**src/rtl/dmem_arb_pkg.sv**
```systemverilog
// Shared constants for the data-memory arbiter and MEM-stage glue.
// Owner tags, default widths and load/store opcodes.
package dmem_arb_pkg;

  localparam int DEF_AW = 8;
  localparam int DEF_DW = 16;

  typedef enum logic {
    OWN_CORE = 1'b0,
    OWN_DBG  = 1'b1
  } owner_e;

  localparam logic [6:0] OP_LOAD  = 7'b0000011;
  localparam logic [6:0] OP_STORE = 7'b0100011;

endpackage

```
**src/rtl/dmem_arb_wait_ctr.sv**
```systemverilog
// Saturating count of cycles the dbg port has lost arbitration.
// sat_o flags that the dbg port must win its next request.
module dmem_arb_wait_ctr #(
  parameter int WCW      = 3,
  parameter int MAX_WAIT = 4
) (
  input  logic clock,
  input  logic reset,
  input  logic clr_i,
  input  logic inc_i,
  output logic sat_o
);

  localparam logic [WCW-1:0] MAXV = WCW'(MAX_WAIT);

  logic [WCW-1:0] cnt_q, cnt_d;

  always_comb begin
    cnt_d = cnt_q;
    if (clr_i)
      cnt_d = '0;
    else if (inc_i && (cnt_q < MAXV))
      cnt_d = cnt_q + WCW'(1);
  end

  always_ff @(posedge clock) begin
    if (reset)
      cnt_q <= '0;
    else
      cnt_q <= cnt_d;
  end

  assign sat_o = (cnt_q >= MAXV);

endmodule

```
**src/rtl/dmem_arbiter.sv**
```systemverilog
// Core/debug arbiter for the single-port data memory.
// Define DMEM_ARB_STATS_EN to add grant/stall statistics counters.
module dmem_arbiter
  import dmem_arb_pkg::*;
#(
  parameter int AW       = DEF_AW,
  parameter int DW       = DEF_DW,
  parameter int MAX_WAIT = 4,
  parameter int WCW      = 3
) (
  input  logic          clock,
  input  logic          reset,
  input  logic          core_req,
  input  logic          core_we,
  input  logic [AW-1:0] core_addr,
  input  logic [DW-1:0] core_wdata,
  output logic          core_gnt,
  output logic          core_rvalid,
  output logic [DW-1:0] core_rdata,
  output logic          core_stall,
  input  logic          dbg_req,
  input  logic          dbg_we,
  input  logic [AW-1:0] dbg_addr,
  input  logic [DW-1:0] dbg_wdata,
  output logic          dbg_gnt,
  output logic          dbg_rvalid,
  output logic [DW-1:0] dbg_rdata,
  output logic          mem_en,
  output logic          mem_we,
  output logic [AW-1:0] mem_addr,
  output logic [DW-1:0] mem_wdata,
  input  logic [DW-1:0] mem_rdata
`ifdef DMEM_ARB_STATS_EN
  ,
  output logic [15:0]   core_grant_cnt,
  output logic [15:0]   dbg_grant_cnt,
  output logic [15:0]   stall_cnt
`endif
);

  logic   wait_sat;
  logic   rd_valid_q, rd_valid_d;
  owner_e rd_owner_q, rd_owner_d;

  // No grants while reset is high, even with requests pending.
  assign dbg_gnt  = ~reset & dbg_req & (~core_req | wait_sat);
  assign core_gnt = ~reset & core_req & ~dbg_gnt;

  assign core_stall = core_req & ~core_gnt;
  assign mem_en     = core_gnt | dbg_gnt;

  always_comb begin
    mem_we    = 1'b0;
    mem_addr  = '0;
    mem_wdata = '0;
    unique case (1'b1)
      core_gnt: begin
        mem_we    = core_we;
        mem_addr  = core_addr;
        mem_wdata = core_wdata;
      end
      dbg_gnt: begin
        mem_we    = dbg_we;
        mem_addr  = dbg_addr;
        mem_wdata = dbg_wdata;
      end
      default: ;
    endcase
  end

  dmem_arb_wait_ctr #(
    .WCW      (WCW),
    .MAX_WAIT (MAX_WAIT)
  ) u_wait (
    .clock (clock),
    .reset (reset),
    .clr_i (dbg_gnt),
    .inc_i (dbg_req & ~dbg_gnt),
    .sat_o (wait_sat)
  );

  always_comb begin
    rd_valid_d = mem_en & ~mem_we;
    rd_owner_d = dbg_gnt ? OWN_DBG : OWN_CORE;
  end

  always_ff @(posedge clock) begin
    if (reset) begin
      rd_valid_q <= 1'b0;
      rd_owner_q <= OWN_CORE;
    end else begin
      rd_valid_q <= rd_valid_d;
      rd_owner_q <= rd_owner_d;
    end
  end

  // A read in flight when reset rises is dropped.
  assign core_rvalid = ~reset & rd_valid_q & (rd_owner_q == OWN_CORE);
  assign dbg_rvalid  = ~reset & rd_valid_q & (rd_owner_q == OWN_DBG);
  assign core_rdata  = core_rvalid ? mem_rdata : '0;
  assign dbg_rdata   = dbg_rvalid  ? mem_rdata : '0;

`ifdef DMEM_ARB_STATS_EN
  logic [15:0] cg_cnt_q, dg_cnt_q, st_cnt_q;

  always_ff @(posedge clock) begin
    if (reset) begin
      cg_cnt_q <= '0;
      dg_cnt_q <= '0;
      st_cnt_q <= '0;
    end else begin
      if (core_gnt && (cg_cnt_q != '1))
        cg_cnt_q <= cg_cnt_q + 16'd1;
      if (dbg_gnt && (dg_cnt_q != '1))
        dg_cnt_q <= dg_cnt_q + 16'd1;
      if (core_stall && (st_cnt_q != '1))
        st_cnt_q <= st_cnt_q + 16'd1;
    end
  end

  assign core_grant_cnt = cg_cnt_q;
  assign dbg_grant_cnt  = dg_cnt_q;
  assign stall_cnt      = st_cnt_q;
`endif

endmodule

```
**config.mk**
```make
export PLATFORM = ihp-sg13g2
export DESIGN_NAME = dmem_arbiter
export DESIGN_NICKNAME = d
export VERILOG_FILES = /design/src/rtl/dmem_arb_pkg.sv /design/src/rtl/dmem_arb_wait_ctr.sv /design/src/rtl/dmem_arbiter.sv
export SDC_FILE = /design/constraint.sdc
export NUM_CORES = 1
export LEC_CHECK = 0
export BUFFER_PORTS_ARGS = -buffer_cell sg13g2_buf_2
export CAP_MARGIN = 20
export CORE_MARGIN = 20
export CORE_UTILIZATION = 37
export CTS_BUF_LIST = sg13g2_buf_8
export DETAILED_ROUTE_END_ITERATION = 6
export PLACE_DENSITY = 0.92
export SLEW_MARGIN = 25
export SYNTH_ARGS = -nofsm -noshare
export SYNTH_HDL_FRONTEND = slang
export SYNTH_HIERARCHICAL = 1
export SYNTH_SLANG_ARGS = --single-unit
```
**constraint.sdc**
```tcl
create_clock -name clock -period 1.9 [get_ports clock]
set_clock_uncertainty 0.1 [all_clocks]
set_input_delay 0.57 -clock clock [delete_from_list [all_inputs] [get_ports clock]]
set_output_delay 0.57 -clock clock [all_outputs]
set_load 0.1 [all_outputs]
```
==> results by group, run 1 <==
Status
  – Status: aborted with a tool error
  – Halt Stage: detailed placement
  – Run Error: [ERROR DPL-0038] Utilization greater than 100%, impossible to legalize

Floorplanning
  – Top Ports: 133
  – Chip width: 110 µm
  – FP Rows: 17
  – Initial core utilization: approximately two fifths
  – Chip height: approximately 110 µm

Yosys
  – Most frequent cell after synthesis: and2_1
  – Number of library cell types mapped by synthesis: 26
  – Yosys top cell by area: and2_1
  – Post-Syn Instances: 160
  – Top cells by count, synth: 33 x and2_1, 27 x o21ai_1, 26 x nand2_1
  – Mean Syn Cell Area: between 10 and 15 µm²
  – Synthesized area: roughly 1800 µm²
  – Area contributors post-synth: and2_1 17%, nand4_1 15%, dfrbpq_1 14%
  – XOR/XNOR Fraction of Synth Area: under 10%
  – Largest family of logic cells by synthesized area: simple AND/OR/NAND/NOR gates
  – Simple-Gate Fraction of Synth Area: 52.4%
  – Mux share of post-synthesis cell area: 0%
  – Ys Warns: 4
  – Sequential fraction of the synthesis area: a little over an eighth
  – Ys flop type: dfrbpq_1
  – Yosys reg bits: 5
  – Yosys top cell area share: 16.6%
  – Compound-Gate Fraction of Synth Area: between 10% and 20%

Placement
  – # port buffers: 132
  – Routability cong.: approximately 0.60
## metrics by stage
step	worst slack (ps)	TNS (ps)	hold WS (ps)
3_3_place_gp	-86.5	-1210	230
2_1_floorplan	-501	-13170	211
## kinds of logic after synthesis
group | Yosys count
simple gates | 101
compound gates | 29
buf+inv | 21
flops | 5
xor+xnor | 2
other cells | 2
==> run 2, diff against run 1 <==
--- a/config.mk
+++ b/config.mk
@@ -7,11 +7,10 @@
 export LEC_CHECK = 0
 export BUFFER_PORTS_ARGS = -buffer_cell sg13g2_buf_2
 export CAP_MARGIN = 20
-export CORE_MARGIN = 20
-export CORE_UTILIZATION = 37
-export CTS_BUF_LIST = sg13g2_buf_8
+export CORE_AREA = 20 20 111 114
 export DETAILED_ROUTE_END_ITERATION = 6
-export PLACE_DENSITY = 0.92
+export DIE_AREA = 0 0 131 134
+export PLACE_DENSITY_LB_ADDON = 0.15
 export SLEW_MARGIN = 25
 export SYNTH_ARGS = -nofsm -noshare
 export SYNTH_HDL_FRONTEND = slang
==> run 2 against run 1 <==
Net effect: the flow now finishes, with violations (negative setup slack); area after synthesis is the same; synthesized cell count is the same.
==> results by group, run 2 <==
Yosys
  – Ys Warns: 4 (unchanged)
  – Post-Syn Instances: 160 (unchanged)
  – Number of library cell types mapped by synthesis: 26 (unchanged)
  – Yosys top cell area share: 16.6% (unchanged)
  – Yosys reg bits: 5 (unchanged)
  – Sequential fraction of the synthesis area: 13.6% (unchanged)
  – Ys flop type: dfrbpq_1
  – Synthesized area: 1800 µm² (unchanged)
  – Yosys top cell by area: and2_1
  – Most frequent cell after synthesis: and2_1
  – Top cells by count, synth: 33 x and2_1, 27 x o21ai_1, 26 x nand2_1
  – Mean Syn Cell Area: 11.3 µm² (unchanged)
  – Area contributors post-synth: and2_1 17%, nand4_1 15%, dfrbpq_1 14%

Global routing
  – Total gr overflow: 0
  – First-pass GRT wire length: between 10 and 15 mm
  – Initial antenna violation count: 0
  – Number of global-route vias before repair: approximately 1,800
  – Largest net degree at the start of global routing: 9
  – GR Util All Layers: under 10%

Drt
  – TritonRoute pass-1 iters: 4
  – DR vias/cell: ~5
  – Via Count: roughly 1,700
  – Post-Route WL: roughly 9.6 mm
  – Post-route ant nets: 0
  – Wirelength per Cell: between 20 and 30 µm
  – DR iter-0 viols: about 120
  – Drc violations: 0

Critical path
  – Worst r2r src: u_wait/cnt_q[2]
  – Crit-path max FO: 8
  – CP Capture Type: primary output
  – Crit Path Category: input pin to primary output
  – WP data arrival: around 1300 ps
  – CP Launch Type: input pin
  – Reg2Reg Depth: 7
  – Reg-to-reg endpoint: u_wait/cnt_q[0]
  – Flop-to-flop setup slack: around 780 ps
  – Req. time, crit path: between 1000 and 1500 ps

Hold path
  – Hold endpoint: u_wait/cnt_q[1]
  – Hold Path Depth: 2
  – Worst Hold Class: flip-flop to flip-flop
  – Hold_sp: u_wait/cnt_q[1]

Finish
  – Biggest regs: u_wait/cnt_q x3, rd_owner_q x1, rd_valid_q x1
  – Max reg flops: 3
  – Design Area, Final: between 5000 and 6000 µm²
  – Commonest non-fill, non-tap cells in the layout: 96 x buf_2, 66 x buf_16, 32 x and2_2, 27 x o21ai_1, 26 x nand2_1
  – Nets: slightly above 400
  – N_diodes: 0
  – Layout fillers: 370
  – Synthesis-to-finish area growth: 230%
  – Share of cells above drive strength 1: between 60% and 70%
  – Top reg by flops: u_wait/cnt_q
  – FF+latch area: between 200 and 250 µm²
  – Multi-input gate area: roughly 1300 µm²
  – Final cell count without fillers: 339
  – Commonest non-fill, non-tap cell in the layout: buf_2

Pwr
  – VDD IR max: ~2.7 mV
  – Power Total: between 700 and 800 µW
  – Pwr Density: about 130 nW/µm²
  – LEAKAGE: 259 nW

Status
  – Status: finished, violations left
  – Failing checks: negative setup slack

Floorplanning
  – Full die area: around 18,000 µm²
  – FP Rows: 24 (+7)
  – Tap Cells: 0
  – Core box area: ~8000 µm²
  – Top Ports: 133 (unchanged)
  – Chip width: 131 µm (+19%)
  – Initial core utilization: 21.9% (-18 points)
  – Chip height: 134 µm (+22%)

STA
  – Worst Setup Slack, final: -108 ps
  – Final setup fails: 25
  – Relative slew slack: 91.4%
  – Tcrit/Tclk final: 106%
  – Max-fanout violation count: 0
  – Fin crit period: about 2000 ps
  – Tightest Pin Transition: 217 ps
  – Final setup TNS: -1830 ps
  – Max frequency: approximately 500 MHz
  – RSZ-0062 raised after global routing: yes
  – Hold Violations, Final: 0
  – Slew Limit Fails: 0

Run
  – MaxCap Viol Count: 0

Clock tree
  – Root Driver: buf_4
  – Clock-pin slew on the worst setup and hold paths: roughly 30 ps
  – CTS tree: done
  – Num Clock Sinks: 5
  – Num CTS Buffers: 3
  – Clock Tree Buf Depth: 2
  – H-tree depth: 1
  – Worst-Skew Late Latency: between 150 and 200 ps

Placement
  – Routability cong.: 0.610 (+1.4%)
  – Post-DP HPWL: between 8 and 9 mm
  – Place WS: -146 ps
  – Placed inst area: ~5700 µm²
  – Placed Cells incl. Taps: roughly 330
  – # port buffers: 132 (unchanged)
[run 2: cell counts after synthesis]
No cell type changed its count.
[run 2: logic make-up (layout without fill, tap and decap cells)]
family	after synthesis	count (layout)	synth area share [%]
flip-flops	5	5	13.6
AO/OA/AOI/OAI	29	29	14.6
XOR/XNOR	2	2	1.61
AND/OR/NAND/NOR	101	101	52.4
buffers and inverters	21	197	17.0
other	2	5	0.806
[run 2: worst max path at each step]
stage	start	slack, ps	cells past startpoint	to
2_1_floorplan	core_req	-500	6	mem_addr[4]
3_3_place_gp	core_req	-100	8	mem_wdata[11]
3_5_place_dp	reset	-150	7	mem_addr[6]
4_1_cts	core_req	-110	8	mem_addr[6]
5_1_grt	core_req	-150	8	mem_addr[0]
6_report	core_req	-110	8	mem_addr[6]
[run 2: metrics by stage]
stage / util [%] / hold WS [ps]
final: 72.1 / 258
after global routing: 72.1 / 299
after CTS: 70.2 / 250
after detailed placement: 69.3 / 241
after global placement: 69.3 / 225
after floorplan: - / 211
[run 2: timing repair]
item / CTS / global route
setup endpoints to repair: 41 / 52
setup buffers: 1 / 3
cloned: 0 / 0
pin swaps: 1 / 7
resized for setup: 5 / 12
hold endpoints to repair: 0 / 0
hold buffers: 0 / 0
[run 2: routing by layer]
metal	wire (µm)	GRT usage (%)
Metal5	0	0
Metal4	78	0
Metal3	5390	13.9
Metal2	4110	14.7
[run 2: power breakdown]
group / total [mW] / switching, mW / internal, mW
clock: 0.0887 / 0.0295 / 0.0590
sequential: 0.151 / 0.00215 / 0.149
combinational: 0.532 / 0.262 / 0.270
[run 2: cell type report]
| class | instances | area share [%] |
|---|---|---|
| tie cells | 5 | 0.611 |
| inverters | 4 | 0.458 |
| clock buffers | 3 | 0.733 |
| flip-flops and latches | 5 | 4.13 |
| multi-input cells | 132 | 22.0 |
| clock inverters | 1 | 0.0917 |
| repair buffers | 189 | 71.9 |
[run 2: critical path: stages]
cell and delay [ps]:
buf_16 60, nor2b_2 80, nand2b_2 140, buf_8 110, buf_8 80, o21ai_1 90, buf_2 120, buf_16 90
No activity file was read; power rests on OpenSTA's default activity.
==> run 3, diff against run 2 <==
--- a/config.mk
+++ b/config.mk
@@ -10,7 +10,7 @@
 export CORE_AREA = 20 20 111 114
 export DETAILED_ROUTE_END_ITERATION = 6
 export DIE_AREA = 0 0 131 134
-export PLACE_DENSITY_LB_ADDON = 0.15
+export SKIP_LAST_GASP = 1
 export SLEW_MARGIN = 25
 export SYNTH_ARGS = -nofsm -noshare
 export SYNTH_HDL_FRONTEND = slang
==> run 3 against run 2 <==
Net effect: the flow still finishes with violations (negative setup slack); first-iteration DRC count is 13% lower; worst setup slack worse by 31 ps; cell count is 0.59% higher; via count is 8.6% higher; hold slack worse by 5.9 ps; core utilization is 0.62 points higher; critical endpoint is now mem_wdata[13]; largest cell class unchanged; largest power group unchanged.
==> results by group, run 3 (synthesis gave the netlist of run 2 again) <==
Status
  – Status: finished, violations left
  – Failing checks: negative setup slack

Clock tree
  – CTS tree: done
  – Worst-Skew Late Latency: 160 ps (about the same)
  – Clock-pin slew on the worst setup and hold paths: 30 ps (about the same)
  – Clock Tree Buf Depth: 2 (unchanged)
  – Root Driver: buf_4
  – Num Clock Sinks: 5 (unchanged)
  – H-tree depth: 1 (unchanged)
  – Num CTS Buffers: 3 (unchanged)

Drt
  – Wirelength per Cell: 31.4 µm (+11%)
  – DR iter-0 viols: 103 (-13%)
  – Post-route ant nets: 0 (unchanged)
  – DR vias/cell: 5.32 (+7.9%)
  – TritonRoute pass-1 iters: 4 (unchanged)
  – Via Count: 1,813 (+8.6%)
  – Metal2 wire length: 5.95 mm (+45%)
  – WL Metal4: 307 µm (+290%)
  – Post-Route WL: 10.7 mm (+12%)
  – Drc violations: 0 (unchanged)
  – Metal3 WL: 4.46 mm (-17%)

Pwr
  – Pwr Density: 129 nW/µm² (-0.45%)
  – Power Total: 775 µW (+0.40%)
  – LEAKAGE: 260 nW (+0.40%)
  – VDD IR max: 1.19 mV (-56%)

Global routing
  – Largest net degree at the start of global routing: 9 (unchanged)
  – Number of global-route vias before repair: 1,838 (+2.7%)
  – Initial antenna violation count: 0 (unchanged)
  – First-pass GRT wire length: 15.0 mm (+12%)
  – GR Util All Layers: 8.07% (+0.91 points)
  – Total gr overflow: 0 (unchanged)

Finish
  – Final cell count without fillers: 341 (+0.59%)
  – Top reg by flops: u_wait/cnt_q
  – Layout fillers: 341 (-7.8%)
  – Biggest regs: u_wait/cnt_q x3, rd_owner_q x1, rd_valid_q x1
  – Commonest non-fill, non-tap cells in the layout: 82 x buf_2, 67 x buf_16, 33 x and2_2, 27 x o21ai_1, 26 x nand2_1
  – Nets: 412 (+0.49%)
  – Synthesis-to-finish area growth: 232%
  – Max reg flops: 3 (unchanged)
  – Share of cells above drive strength 1: 62.5% (-2.7 points)
  – N_diodes: 0 (unchanged)
  – Commonest non-fill, non-tap cell in the layout: buf_2

Critical path
  – CP Launch Type: input pin
  – Flop-to-flop setup slack: 710 ps (-70 ps)
  – Crit Path Category: input pin to primary output
  – CP Launch Point: core_req
  – Crit-path max FO: 6 (-2)
  – Worst r2r src: u_wait/cnt_q[2]
  – WP data arrival: 1370 ps (+30 ps)
  – Req. time, crit path: 1230 ps (about the same)
  – CP Capture Type: primary output

Run
  – MaxCap Viol Count: 0 (unchanged)

STA
  – Slew Limit Fails: 0 (unchanged)
  – Hold Violations, Final: 0 (unchanged)
  – RSZ-0062 raised after global routing: yes
  – Final setup TNS: -3930 ps (-2100 ps)
  – Max frequency: 490 MHz (-1.5%)
  – Worst Setup Slack, final: -139 ps (-31.0 ps)
  – Final setup fails: 59 (+140%)
  – Max-fanout violation count: 0 (unchanged)
  – Fin crit period: 2040 ps (+31.0 ps)
  – Tcrit/Tclk final: 107% (+1.6 points)
  – Relative slew slack: 90.5% (-0.83 points)
  – Tightest Pin Transition: 238 ps (+20.9 ps)

Placement
  – Post-DP HPWL: 8.92 mm (+4.3%)
  – Routability cong.: 0.600 (-1.7%)
  – Placed Cells incl. Taps: 329 (-0.60%)
  – Place WS: -137 ps (+9.00 ps)
  – # port buffers: 132 (unchanged)

Floorplanning
  – Chip width: 131 µm (unchanged)
  – Tap Cells: 0 (unchanged)
  – Chip height: 134 µm (unchanged)
  – Full die area: 17,600 µm² (unchanged)
  – Initial core utilization: 21.9% (unchanged)
  – FP Rows: 24 (unchanged)
  – Top Ports: 133 (unchanged)
  – Core box area: 8230 µm² (unchanged)

Hold path
  – Worst Hold Class: flip-flop to flip-flop
  – Hold_sp: u_wait/cnt_q[0]
## run 3: power breakdown
| group | internal, mW | switching (mW) | total [mW] |
|---|---|---|---|
| combinational | 0.269 | 0.268 | 0.537 |
| sequential | 0.149 | 0.00247 | 0.151 |
| clock | 0.0590 | 0.0273 | 0.0863 |
| total | 0.477 | 0.298 | 0.775 |
## run 3: per-stage QoR
stage               hold WS, ps  util (%)  area, µm²
finish                      252      72.8       5990
global placement            223      68.5       5640
CTS                         251      71.4       5880
detailed placement          240      68.5       5640
floorplan                   211         -       1970
global route                278      72.8       5990
## run 3: final cells by class
cell class | instances | area, µm² | share of cell area [%]
multi-input combinational | 132 | 1310 | 21.9
clock inverter | 1 | 5.44 | 0.0909
sequential | 5 | 245 | 4.09
inverter | 4 | 23.6 | 0.394
tie | 5 | 36.3 | 0.606
timing repair buffer | 191 | 4320 | 72.2
clock buffer | 3 | 43.5 | 0.727
## run 3: path summary, 6_finish.rpt
| path | cells after the start | end |
|---|---|---|
| setup / recovery | 6 | mem_wdata[13] |
| hold / removal | 2 | u_wait/cnt_q[0] |
| setup reg to reg | 7 | u_wait/cnt_q[2] |
| hold reg to reg | 2 | u_wait/cnt_q[0] |
## run 3: what timing repair did
action | in CTS | in global routing
endpoints found under the hold margin | 0 | 0
hold buffers | 0 | 0
gates resized for setup | 19 | 7
pin swaps | 24 | 3
setup buffers | 3 | 5
setup endpoints to repair | 60 | 59
## run 3: worst max-delay path, cell delays in order
cell and delay [ps]:
buf_16 60, nor2b_2 80, nand2b_2 170, buf_4 130
o21ai_1 210, buf_16 150
## run 3: layer usage
layer / vias up / part of all wire (%) / track usage (%)
Metal1: 910 / - / -
Metal2: 854 / 56 / 21.9
Metal3: 49 / 42 / 11.8
Metal4: 0 / 2.9 / 0
Metal5: - / 0 / 0
